### src/rtl/mips_bus_master.sv
// Initiator side of the CPU memory bus. It takes one load/store from the core at a time,
// holds the bus signals through slave stalls, and returns a one-cycle response.
module mips_bus_master #(
  parameter int READ_LATENCY   = 1,
  parameter int TIMEOUT_CYCLES = 64
) (
  input  logic        clk,
  input  logic        reset,
  input  logic        req_valid,
  output logic        req_ready,
  input  logic        req_write,
  input  logic [31:0] req_address,
  input  logic [31:0] req_writedata,
  input  logic [3:0]  req_byteenable,
  output logic        resp_valid,
  output logic [31:0] resp_readdata,
  output logic        resp_error,
  output logic [31:0] address,
  output logic        read,
  output logic        write,
  output logic [31:0] writedata,
  output logic [3:0]  byteenable,
  input  logic [31:0] readdata,
  input  logic        waitrequest
);

  localparam int CW = $clog2(TIMEOUT_CYCLES);

  typedef enum logic [1:0] {IDLE, BUS, RDWAIT, RESP} state_e;

  state_e        state_q;
  logic [CW-1:0] cnt_q;
  logic [31:0]   address_q;
  logic [31:0]   writedata_q;
  logic [3:0]    byteenable_q;
  logic          read_q;
  logic          write_q;
  logic          resp_valid_q;
  logic          resp_error_q;
  logic [31:0]   resp_readdata_q;

  assign req_ready     = (state_q == IDLE) && !reset;
  assign address       = address_q;
  assign writedata     = writedata_q;
  assign byteenable    = byteenable_q;
  assign read          = read_q;
  assign write         = write_q;
  assign resp_valid    = resp_valid_q;
  assign resp_error    = resp_error_q;
  assign resp_readdata = resp_readdata_q;

  // NOTE: state is updated with non-blocking assignments only, so every branch below
  // reads the pre-edge values and the order of statements never matters.
  always_ff @(posedge clk) begin
    if (reset) begin
      state_q         <= IDLE;
      cnt_q           <= '0;
      address_q       <= '0;
      writedata_q     <= '0;
      byteenable_q    <= '0;
      read_q          <= 1'b0;
      write_q         <= 1'b0;
      resp_valid_q    <= 1'b0;
      resp_error_q    <= 1'b0;
      resp_readdata_q <= '0;
    end else begin
      case (state_q)
        IDLE: begin
          if (req_valid) begin
            if (req_address[1:0] != 2'b00) begin
              // Misaligned: answer with an error without touching the bus.
              resp_valid_q <= 1'b1;
              resp_error_q <= 1'b1;
              state_q      <= RESP;
            end else begin
              address_q    <= req_address;
              writedata_q  <= req_writedata;
              byteenable_q <= req_write ? req_byteenable : 4'hF;
              read_q       <= !req_write;
              write_q      <= req_write;
              cnt_q        <= '0;
              state_q      <= BUS;
            end
          end
        end
        BUS: begin
          if (!waitrequest) begin
            read_q  <= 1'b0;
            write_q <= 1'b0;
            if (write_q) begin
              resp_valid_q <= 1'b1;
              state_q      <= RESP;
            end else if (READ_LATENCY == 0) begin
              resp_readdata_q <= readdata;
              resp_valid_q    <= 1'b1;
              state_q         <= RESP;
            end else begin
              state_q <= RDWAIT;
            end
          end else if (cnt_q == CW'(TIMEOUT_CYCLES - 1)) begin
            read_q       <= 1'b0;
            write_q      <= 1'b0;
            resp_valid_q <= 1'b1;
            resp_error_q <= 1'b1;
            state_q      <= RESP;
          end else begin
            cnt_q <= cnt_q + 1'b1;
          end
        end
        RDWAIT: begin
          resp_readdata_q <= readdata;
          resp_valid_q    <= 1'b1;
          state_q         <= RESP;
        end
        RESP: begin
          resp_valid_q <= 1'b0;
          resp_error_q <= 1'b0;
          cnt_q        <= '0;
          state_q      <= IDLE;
        end
        default: state_q <= IDLE;
      endcase
    end
  end

endmodule

### config.mk
export PLATFORM = ihp-sg13g2
export DESIGN_NAME = mips_bus_master
export DESIGN_NICKNAME = d
export VERILOG_FILES = /design/src/rtl/mips_bus_master.sv
export SDC_FILE = /design/constraint.sdc
export NUM_CORES = 1
export LEC_CHECK = 0
export ABC_AREA = 1
export BUFFER_PORTS_ARGS = -buffer_cell sg13g2_buf_2
export CORE_ASPECT_RATIO = 2
export CORE_MARGIN = 35
export CORE_UTILIZATION = 30
export CTS_BUF_LIST = sg13g2_buf_8
export DETAILED_ROUTE_END_ITERATION = 8
export HOLD_SLACK_MARGIN = 0.06
export PLACE_DENSITY = 0.65
export SYNTH_ARGS = -nofsm -noshare
export SYNTH_HDL_FRONTEND = slang
export SYNTH_SLANG_ARGS = --single-unit
export TNS_END_PERCENT = 5
### constraint.sdc
create_clock -name clk -period 2.1 [get_ports clk]
set_input_delay 0.21 -clock clk [delete_from_list [all_inputs] [get_ports clk]]
set_output_delay 0.21 -clock clk [all_outputs]
set_load 0.02 [all_outputs]
== Word-level counts from Yosys, hierarchy flattened ==
Cells that the tools add are included.
Widths: inputs -> output; s select.

* Logic and storage cells: 65
* Register bits after elaboration: 112
* Input port bits: 105
* Output and inout bits: 105

* Multiplexer cells: 28
* Bitwise gates (word level): 1
* Reductions and logical operators: 13
* Equal/unequal tests: 12
* $add $sub $neg: 1

{| class="wikitable"
|+ Operator list
! cell !! count
|-
| $mux 6 || 4
|-
| $pmux 6 s3 || 1
|-
| $mux 1 || 13
|-
| $ne 2x2->1 const B || 5
|-
| $reduce_and 5->1 || 2
|-
| $mux 2 || 4
|-
| $pmux 2 s4 || 1
|-
| $reduce_and 4->1 || 2
|-
| $add 6x1->6 const B || 1
|-
| $eq 6x6->1 const B || 1
|-
| $ne 3x3->1 const B || 2
|-
| $eq 2x2->1 const B || 2
|-
| $mux 4 || 1
|-
| $pmux 1 s2 || 2
|-
| $pmux 1 s4 || 1
|-
| $reduce_bool 2->1 || 2
|-
| $pmux 1 s3 || 1
|-
| $reduce_and 3->1 || 1
|-
| $reduce_bool 3->1 || 1
|-
| $eq 2x1->1 const B || 1
|-
| $logic_not 1->1 || 2
|-
| $logic_not 2->1 || 1
|-
| $ne 2x1->1 const B || 1
|-
| $reduce_and 2->1 || 1
|-
| other kinds (2) || 2
|}

== Depth between registers and ports, before layout ==
Gate-level depths: netlist (run 1).

* Depth in word-level cells: 4
* Gate-level depth with buffers: 9
* Gate-level depth less buffers: 9

== Worst setup path after synthesis (run 1) ==
OpenSTA, ideal clock, no wires.

* Kind: flip-flop to flip-flop
* Start: register cnt_q[0]
* End: register cnt_q[1]
* Arrival: 0.865 ns
* Cell stages (with the launch flop): 8
* Period minus slack after synthesis: 0.984 ns
* Setup slack: 1.116 ns
* Cell sequence: dfrbpq_1 > nand2_2 > nor3_2 > nand3_1 > o21ai_1 > nor2b_1 > nor2_1 > nor2_1

* Word-level cells in the longest chain between the ends: 4

{| class="wikitable"
|+ Ends and longest elaborated chain
! what !! line !! RTL
|-
| start, declared || 32 || <nowiki>logic [CW-1:0] cnt_q;</nowiki>
|-
| start signal, assigned || 107 || <nowiki>cnt_q <= cnt_q + 1'b1;</nowiki>
|-
| $add 6x1->6 || 107 ||
|-
| $mux 6 || 100 || <nowiki>end else if (cnt_q == CW'(TIMEOUT_CYCLES - 1)) begin</nowiki>
|-
| $mux 6 || 87 || <nowiki>if (!waitrequest) begin</nowiki>
|-
| $pmux 6 s3 || 67 || <nowiki>case (state_q)</nowiki>
|}

Parallel ways exist; a longest one is shown, timed or not. The select of a mux whose other input is x is not followed.
A chain may end at the register's enable or synchronous reset.

== Final worst setup path (run 1) ==
* Start: register state_q[1]
* End: register address_q[17], in the netlist address[17]

* Word-level cells in the longest chain between the ends: 2

{| class="wikitable"
|+ Ends and longest elaborated chain
! what !! line !! RTL
|-
| start, declared || 31 || <nowiki>state_e state_q;</nowiki>
|-
| start signal, assigned || 56 || <nowiki>state_q <= IDLE;</nowiki>
|-
| start signal, assigned || 74 || <nowiki>state_q <= RESP;</nowiki>
|-
| start signal, assigned || 82 || <nowiki>state_q <= BUS;</nowiki>
|-
| $logic_not 2->1 || 67 ||
|-
| $reduce_and 3->1 (no line) || n/a ||
|-
| end signal, assigned || 76 || <nowiki>address_q <= req_address;</nowiki>
|-
| end, declared || 33 || <nowiki>logic [31:0] address_q;</nowiki>
|}

Every way passes these cells.

==> results of run 1 <==
## Yosys cell counts
cell	number	area [um^2]
inv_1	110	599
nand2_2	1	10.9
dfrbpq_1	112	5490
buf_2	14	127
and3_1	2	25.4
nand2_1	23	167
nor3_2	1	16.3
a21oi_1	101	916
o21ai_1	103	934
nor3_1	9	81.6
nand3_1	5	45.4
nor2_2	1	10.9
inv_2	1	7.26
nor2b_1	6	54.4
tiehi	1	7.26
nor2_1	20	145
buf_1	19	138
nor4_1	1	10.9
## flip-flops by register name, indices dropped and copies added (netlist names)
signal         count
cnt_q              6
resp_readdata     32
byteenable         4
writedata         32
resp_error         1
resp_valid         1
read               1
state_q            2
write              1
address           32
## worst min path at each step
stage	depth (start not counted)	end	slack, ns	start
after floorplan	2	cnt_q[2]	0.27	cnt_q[2]
after global placement	2	resp_readdata[5]	0.27	resp_readdata[5]
after detailed placement	1	address[0]	0.28	address[0]
after CTS	3	writedata[28]	0.10	req_writedata[28]
after global routing	3	writedata[19]	0.1	req_writedata[19]
final	3	address[10]	0.13	req_address[10]
## tightest hold or removal path: stages
cell and delay (ns):
buf_2 0.06, inv_1 0.03, a21oi_1 0.04
## cells by family after synthesis
| kind of cell | synth area share, % |
|---|---|
| compound gates | 21.1 |
| buf+inv | 9.92 |
| flops | 62.5 |
| simple gates | 6.47 |
| other cells | 0.0826 |
## where the power goes
| part | total [mW] | switching [mW] | internal, mW |
|---|---|---|---|
| Combinational | 0.576 | 0.359 | 0.218 |
| Sequential | 3.14 | 0.0492 | 3.09 |
| Clock | 1.09 | 0.503 | 0.591 |
| Total | 4.82 | 0.911 | 3.90 |
## final cells by class
class / count / area [um^2] / share of cell area, %
Sequential cell: 112 / 5490 / 45.7
Multi-Input combinational cell: 273 / 2420 / 20.2
Timing Repair Buffer: 261 / 2270 / 18.9
Tie cell: 112 / 813 / 6.77
Inverter: 111 / 606 / 5.05
Clock buffer: 17 / 401 / 3.34
## per-stage QoR
| step | std cells | area, um^2 | utilization (%) |
|---|---|---|---|
| 6_report | 886 | 12000 | 41.8 |
| 5_1_grt | 886 | 12000 | 41.8 |
| 4_1_cts | 886 | 12000 | 41.8 |
| 2_1_floorplan | 641 | 9590 | - |
| 3_5_place_dp | 869 | 11600 | 40.4 |
| 3_3_place_gp | 869 | 11600 | 40.4 |
## metal layers
metal | global-route usage (%) | up-vias | share of wire (%)
Metal1 | - | 2397 | -
Metal2 | 13.8 | 1838 | 56
Metal3 | 7.87 | 42 | 42
Metal4 | 0 | 0 | 2.1
Metal5 | 0 | - | 0
==> parameters.txt, run 1 <==
Parameter                              Value

Run status
  Result of the run ... finished, violations left
  Violated checks ... max-fanout violations

Setup path
  Endpoint of the worst-slack reg-to-reg timing path ... address[17]
  Count of cells along the worst register-to-register path ... 7
  Largest fanout on the critical path ... 8
  Number of buffer and inverter stages on the critical path ... 2
  Start-to-end type of the worst setup path ... flop to flop
  Critical path data arrival time ... about 1.5 ns
  Ordered list of cells on the worst path ... nor2_1, nand2_1, nor2_2, buf_1, buf_1, o21ai_1, a21oi_1
  Launch point of the worst reg-to-reg path ... state_q[1]
  Kind of end point of the critical path ... flop
  Critical path required time ... 2.21 ns
  Start point of the critical path ... state_q[1]
  Internal reg-to-reg setup slack ... about 0.76 ns
  Most numerous cell on the critical path ... buf_1
  Delay of the slowest cell on the worst path ... ~0.22 ns
  Critical path's top delay family ... simple AND/OR/NAND/NOR gates
  Worst-path cell with the longest stage delay ... dfrbpq_1
  Logic depth of the worst path, buffers included ... 7
  Startpoint types ... flop
  Crit path to ... address[17]

Timing
  Transition at the pin with the smallest max-transition slack ... 0.234 ns
  Max-fanout violation count ... 1
  RSZ-0062 raised after global routing ... no
  Minimum clock period after layout ... 1.34 ns
  Part of the cycle the worst path needs ... 63.7%
  Setup TNS ... 0 ns
  Final Setup Violations ... 0
  Worst relative slew slack ... between 90% and 100%
  Worst setup slack after layout ... 0.763 ns
  WHS ... around 0.13 ns
  Clock Skew ... roughly 0.0053 ns
  Max frequency ... 0.748 GHz
  Final-report hold violation count ... 0
  Number of slew-limit violations in the final report ... 0

Placement
  Count of buffers from port buffering ... 209
  Weighted congestion at the end of routability-driven global placement ... 0.532
  Detailed placer's ending HPWL ... ~20,000 um
  Place WS ... approximately 0.66 ns

Final layout
  Growth of design area from synthesis to finish ... 36.6%
  Layout Nets ... 993
  Count of inserted antenna diode cells ... 0
  Fill cell instance count of the final layout ... between 1,500 and 2,000
  Share of cells above drive strength 1 ... 26.0%
  Most frequent standard cell in the layout excluding fill and tap cells ... buf_2
  Top library cells by usage in the layout, fill and taps aside ... buf_2 (209), dfrbpq_1 (112), tiehi (112), inv_1 (110), o21ai_1 (103)

Drt
  WL Metal2 ... about 13,000 um
  Drc violations ... 0
  DR WL/cell ... 26.7 um
  Length of routed Metal3 wiring ... slightly below 10,000 um
  Via density per instance ... 4.83
  Overall routed net length ... 23,600 um
  Via count ... 4,277
  Antenna-violating nets left ... 0
  DRT Pass-1 Iters ... 4
  DRC violation total after the first TritonRoute iteration ... 205
  Metal4 WL post-DR ... 491 um

Floorplan
  FP Rows ... 63
  Effective utilization at floorplan ... 30.6%
  Height of the chip ... 312 um
  Horizontal die dimension ... 191 um
  Core region area ... 0.0287 mm^2
  Total I/O pin count ... 210
  Inserted tap cell count ... 0
  Die area ... a little under 0.06 mm^2

CTS
  Number of resized instances in the post-cts repair step ... 0
  Buffers from clock root to sink, at most ... 2
  CTS HTree Levels ... 4
  Number of CTS-inserted buffers ... 17
  Post-CTS clock slew at the launch and capture registers of the worst setup and hold paths ... 0.04 ns
  Number of buffers inserted by hold repair at cts ... 0
  Clock Latency Late Sink ... approximately 0.24 ns
  Root buffer cell ... buf_8
  Clock tree from TritonCTS ... built
  # Post-CTS Setup Buffers ... 0
  CTS Sinks ... 112

Global routing
  Gr usage total ... 5.27%
  Global-route wire length before repair ... around 33,000 um
  Initial antenna violation count ... 0
  Via count of the first global-routing pass ... 4,252
  Overflow after GRT ... 0
  Pin count of the biggest net entering global routing ... 17

Min path
  Hold crit path type ... input port to flop

Logic synthesis
  Fraction of the yosys area taken by sequential cells ... about 62%
  Yosys synthesis warning count ... 1
  Synthesized cell area ... 0.00878 mm^2
  Cell variety after synth ... 18
  Avg Inst Size Synth ... 16.6 um^2
  Cells after Synth ... 530
  Seq cells post-synth ... 112

Power
  Worst vdd ir ... 4220 uV
  Static Leak ... 1090 nW
  Overall Power ... between 4 and 5 mW
  Power Dens Cells ... ~400 mW/mm^2

Job
  Max-Cap Viols ... 0
Note: power is estimated with default switching activity, not from simulation.
==> run 2, diff against run 1 <==
Clock period 2.1 ns to 1.4 ns, I/O delays scaled along.
==> run 2 against run 1 <==
Against the previous run:
- the flow still finishes with violations (max-fanout violations)
- wire length increased by 6.9%
- design area increased by 9.5%
- critical path type unchanged
- non-clock buffer count increased by 69
- core utilization up 4.0 points
- fmax up 11%
- critical path depth increased by 1
- die area unchanged
- clock skew down 0.0011 ns
- largest power group unchanged
- flip-flop and latch count unchanged
==> parameters.txt, run 2 (same netlist as run 1, synthesis figures left out) <==
Parameter                              Value

Final layout
  Top library cells by usage in the layout, fill and taps aside ... buf_2 (216), dfrbpq_1 (112), tiehi (112), inv_1 (110), o21ai_1 (103)
  Multi-input combinational cell area ... roughly 0.0024 mm^2
  Post-route design area ... between 0.01 and 0.015 mm^2
  Register area ... 0.00549 mm^2
  Share of cells above drive strength 1 ... about 26%
  Layout Nets ... between 1,000 and 1,500
  Count of inserted antenna diode cells ... 0
  Fill cell instance count of the final layout ... 1,703
  Number of standard cells in the final layout excluding fillers ... 955
  Most frequent standard cell in the layout excluding fill and tap cells ... buf_2
  Growth of design area from synthesis to finish ... 49.6%

Floorplan
  Horizontal die dimension ... between 150 and 200 um
  Die area ... 0.0596 mm^2
  Total I/O pin count ... 210
  FP Rows ... 63
  Height of the chip ... slightly above 300 um
  Inserted tap cell count ... 0
  Effective utilization at floorplan ... a little under a third
  Core region area ... ~0.029 mm^2

Drt
  Drc violations ... 0
  Via count ... 4,698
  DRT Pass-1 Iters ... 4
  Overall routed net length ... roughly 25,000 um
  DR WL/cell ... around 26 um
  Antenna-violating nets left ... 0
  Via density per instance ... 4.92
  DRC violation total after the first TritonRoute iteration ... 292

Run status
  Result of the run ... finished, violations left
  Violated checks ... max-fanout violations

CTS
  Root buffer cell ... buf_8
  # Post-CTS Setup Buffers ... 0
  CTS Sinks ... 112
  Clock tree from TritonCTS ... built
  Number of CTS-inserted buffers ... 17
  Buffers from clock root to sink, at most ... 2
  Post-CTS clock slew at the launch and capture registers of the worst setup and hold paths ... around 0.030 ns
  CTS HTree Levels ... 4
  Clock Latency Late Sink ... 0.24 ns

Power
  Power Dens Cells ... about 560 mW/mm^2
  Switching fraction of total power ... 19.1%
  Internal power summed over all cells ... 5.96 mW
  Part of the total power dissipated in the clock network ... 22.5%
  Worst vdd ir ... slightly below 7000 uV
  Static Leak ... 1060 nW
  Fraction of power consumed by combinational cells ... 13.5%
  Share of total power in sequential cells ... around 64%
  Overall Power ... 7.37 mW
  Net Switching ... 1.41 mW

Timing
  Transition at the pin with the smallest max-transition slack ... 0.260 ns
  Max frequency ... 0.827 GHz
  Final-report hold violation count ... 0
  Part of the cycle the worst path needs ... 86.4%
  RSZ-0062 raised after global routing ... no
  Max-fanout violation count ... 1
  Setup TNS ... 0 ns
  Final Setup Violations ... 0
  Number of slew-limit violations in the final report ... 0
  Clock Skew ... 0.00417 ns
  Minimum clock period after layout ... 1.21 ns
  Worst relative slew slack ... between 80% and 90%

Setup path
  Start-to-end type of the worst setup path ... flop to flop
  Most numerous cell on the critical path ... buf_1
  Critical path required time ... 1.51 ns
  Kind of end point of the critical path ... flop
  Critical path data arrival time ... 1.32 ns
  Worst-path cell with the longest stage delay ... dfrbpq_1
  Largest fanout on the critical path ... 8
  Startpoint types ... flop
  Ordered list of cells on the worst path ... nor2_1, nand2_1, nor2_2, buf_8, buf_1, buf_1, o21ai_1, a21oi_1
  Delay of the slowest cell on the worst path ... between 0.2 and 0.25 ns

Placement
  Post-DP Area ... between 0.01 and 0.015 mm^2
  Number of cells in the design after placement ... 879
  Weighted congestion at the end of routability-driven global placement ... 0.537
  Count of buffers from port buffering ... 209
  Detailed placer's ending HPWL ... 20,600 um

Min path
  Hold crit path type ... input port to flop

Global routing
  Global-route wire length before repair ... roughly 35,000 um
  Pin count of the biggest net entering global routing ... 17
  Gr usage total ... 5.54%
  Overflow after GRT ... 0
  Initial antenna violation count ... 0
  Via count of the first global-routing pass ... 4,688

Job
  Max-Cap Viols ... 0
## run 2: changes by cell type in the layout (fill, tap and decap cells not counted), sizes merged
| cell | delta |
|---|---|
| dlygate4sd3 | +59 |
| buf | +10 |
## run 2: final cells by class
type / instances / area share (%)
tie cells: 112 / 6.18
clock buffers: 17 / 3.05
repair buffers: 330 / 26.0
multi-input cells: 273 / 18.4
inverters: 111 / 4.61
flip-flops and latches: 112 / 41.7
## run 2: power by group through the flow
stage / Clock, mW / Combinational [mW] / Sequential, mW
6_report: 1.66 / 0.996 / 4.72
5_1_grt: 1.81 / 1.10 / 4.73
4_1_cts: 1.72 / 1.01 / 4.72
3_5_place_dp: 0 / 0.902 / 4.77
3_3_place_gp: 0 / 0.895 / 4.76
2_1_floorplan: 0 / 0.341 / 4.88
## run 2: critical path, delay by kind of cell, from the launching register on
family	cells	cell delay, ns
AND/OR/NAND/NOR	3	0.33
flip-flops	1	0.21
AO/OA/AOI/OAI	2	0.17
buffers and inverters	3	0.36
## run 2: routing by layer
metal   global-route usage, %  routed length (um)
Metal3                   7.98               10300
Metal5                      0                   0
Metal2                   14.9               14300
Metal4                      0                 602
## run 2: through the flow
step | setup slack (ns) | hold WS (ns) | utilization (%)
after floorplan | 0.416 | 0.239 | -
after global placement | 0.233 | 0.273 | 41.1
after detailed placement | 0.200 | 0.275 | 41.1
after CTS | 0.196 | 0.0615 | 45.8
after global routing | 0.0698 | 0.0649 | 45.8
final | 0.191 | 0.0839 | 45.8
## run 2: worst paths after layout
kind	from	endpoint	slack [ns]	cells past startpoint
hold / removal	req_writedata[6]	writedata[6]	0.08	3
setup reg to reg	state_q[1]	writedata[9]	0.19	8
hold reg to reg	resp_readdata[24]	resp_readdata[24]	0.28	2
setup / recovery	state_q[1]	writedata[9]	0.19	8
## run 2: repair_timing
action,CTS,global route
endpoints found under the hold margin,59,0
hold buffers,59,0
setup endpoints to repair,0,0
resized for setup,0,0
==> run 3, diff against run 2 <==
Settings changed: PLACE_DENSITY 0.65 to unset, PLACE_DENSITY_LB_ADDON set to 0.25.
==> run 3 against run 2 <==
Against the previous run:
- the flow still finishes with violations (max-fanout violations)
- setup slack gained 0.021 ns
- sequential share of layout area decreased by 0.063 points
- sequential power about the same
- clock power about the same
- fmax rose by 1.8%
- register-to-register slack improved by 0.02 ns
- largest power group unchanged
==> parameters.txt, run 3 (same netlist as run 1, synthesis figures left out) <==
Parameter                              Value

Floorplan
  Horizontal die dimension ... 191 um
  Height of the chip ... 312 um
  FP Rows ... 63
  Core region area ... 0.0287 mm^2
  Total I/O pin count ... 210
  Effective utilization at floorplan ... 30.6%
  Inserted tap cell count ... 0
  Die area ... 0.0596 mm^2

Timing
  Number of slew-limit violations in the final report ... 0
  Part of the cycle the worst path needs ... 84.9%
  Max frequency ... 0.842 GHz
  Transition at the pin with the smallest max-transition slack ... 0.258 ns
  Minimum clock period after layout ... 1.19 ns
  Final Setup Violations ... 0
  Setup TNS ... 0 ns
  RSZ-0062 raised after global routing ... no
  Worst setup slack after layout ... between 0.2 and 0.25 ns
  Final-report hold violation count ... 0
  WHS ... 0.0759 ns
  Worst relative slew slack ... 89.7%
  Max-fanout violation count ... 1
  Clock Skew ... 0.00583 ns

Final layout
  Post-route design area ... 0.0132 mm^2
  Top library cells by usage in the layout, fill and taps aside ... buf_2 (217), dfrbpq_1 (112), tiehi (112), inv_1 (110), o21ai_1 (103)
  Count of inserted antenna diode cells ... 0
  Multi-input combinational cell area ... 0.00242 mm^2
  Fill cell instance count of the final layout ... 1,751
  Growth of design area from synthesis to finish ... 49.9%
  Most frequent standard cell in the layout excluding fill and tap cells ... buf_2
  Number of standard cells in the final layout excluding fillers ... between 900 and 1,000
  Post-route core utilization ... 45.9%
  Layout Nets ... approximately 1,100
  Register area ... around 0.0055 mm^2
  Share of cells above drive strength 1 ... around a quarter

Global routing
  Metal2 Use GR ... roughly 15%
  Metal4 demand-to-capacity share in global routing ... 0%
  Overflow after GRT ... 0
  Gr usage total ... 5.67%
  Pin count of the biggest net entering global routing ... 17
  Initial antenna violation count ... 0
  Global-route wire length before repair ... 36,200 um
  Global-route layer with the greatest usage ... Metal2
  GR Util Metal3 ... 8.62%
  Via count of the first global-routing pass ... 4,719

Power
  Static Leak ... 1050 nW
  Overall Power ... 7.36 mW
  Power Dens Cells ... ~560 mW/mm^2
  Worst vdd ir ... 12,300 uV

Drt
  DRC violation total after the first TritonRoute iteration ... about 260
  Via count ... 4,591
  Antenna-violating nets left ... 0
  Via density per instance ... 4.81
  Drc violations ... 0
  DR WL/cell ... around 27 um
  DRT Pass-1 Iters ... 4
  Overall routed net length ... 25,400 um

Min path
  Hold Startpoint ... req_address[26]
  Worst-case hold path end point ... address[26]
  Hold Path Stages ... 3
  Hold crit path type ... input port to flop

Setup path
  Largest fanout on the critical path ... 8
  Most numerous cell on the critical path ... buf_2
  Ordered list of cells on the worst path ... nor2_1, nand2_1, nor2_2, buf_8, buf_2, buf_2, o21ai_1, a21oi_1
  Delay of the slowest cell on the worst path ... 0.21 ns
  Critical path data arrival time ... about 1.3 ns
  Launch point of the worst reg-to-reg path ... state_q[1]
  Count of cells along the worst register-to-register path ... 8
  Worst-path cell with the longest stage delay ... dfrbpq_1
  Start-to-end type of the worst setup path ... flop to flop
  Endpoint of the worst-slack reg-to-reg timing path ... writedata[9]
  Kind of end point of the critical path ... flop
  Critical path required time ... 1.51 ns
  Startpoint types ... flop
  Internal reg-to-reg setup slack ... between 0.2 and 0.25 ns

CTS
  CTS HTree Levels ... 4
  Number of CTS-inserted buffers ... 17
  Post-CTS clock slew at the launch and capture registers of the worst setup and hold paths ... 0.03 ns
  Root buffer cell ... buf_8
  Clock Latency Late Sink ... 0.24 ns
  # Post-CTS Setup Buffers ... 0
  Buffers from clock root to sink, at most ... 2
  CTS Sinks ... around 110
  Clock tree from TritonCTS ... built

Placement
  Count of buffers from port buffering ... between 200 and 250
  Post-DP Area ... between 0.01 and 0.015 mm^2
  Number of cells in the design after placement ... 878
  Detailed placer's ending HPWL ... around 21,000 um
  Weighted congestion at the end of routability-driven global placement ... around 0.55
  Place WS ... 0.182 ns

Run status
  Violated checks ... max-fanout violations
  Result of the run ... finished, violations left

Job
  Max-Cap Viols ... 0
==> run 3: cell types whose count changed in the layout (fill, tap and decap cells not counted) <==
cell,before,now
buf_1,48,46
dlygate4sd3_1,59,60
buf_4,2,1
buf_8,22,23
buf_2,216,217
==> run 3: worst max-delay path by stage <==
stage / startpoint / endpoint / slack, ns
2_1_floorplan: cnt_q[0] / cnt_q[1] / 0.42
3_3_place_gp: req_address[0] / writedata[13] / 0.19
6_report: state_q[1] / writedata[9] / 0.21
4_1_cts: state_q[1] / writedata[3] / 0.19
5_1_grt: state_q[1] / writedata[3] / 0.04
3_5_place_dp: req_address[0] / writedata[3] / 0.18
==> run 3: layer usage <==
metal | routed length, um | vias up
Metal4 | 377 | 0
Metal1 | - | 2532
Metal5 | 0 | -
Metal3 | 10900 | 60
Metal2 | 14100 | 1999
==> run 3: power breakdown <==
part / switching (mW) / total, mW / internal, mW
Combinational: 0.565 / 1.00 / 0.436
Sequential: 0.0772 / 4.72 / 4.64
Clock: 0.755 / 1.64 / 0.886
==> run 3: area by class of cell <==
class                           count  area share, %
Inverter                          111           4.60
Tie cell                          112           6.18
Timing Repair Buffer              330           26.1
Multi-Input combinational cell    273           18.4
Clock buffer                       17           3.05
Sequential cell                   112           41.7
==> run 3: worst max-delay path: cells and delay by family, from the launching register on <==
kind / cells / cell delay (ns)
and+or+nand+nor: 3 / 0.34
DFF: 1 / 0.21
buffers and inverters: 3 / 0.34
AOI/OAI and AO/OA: 2 / 0.15
==> run 3: repair_timing <==
item / CTS / global route
hold buffers: 59 / 1
resized for setup: 0 / 0
endpoints found under the hold margin: 59 / 1
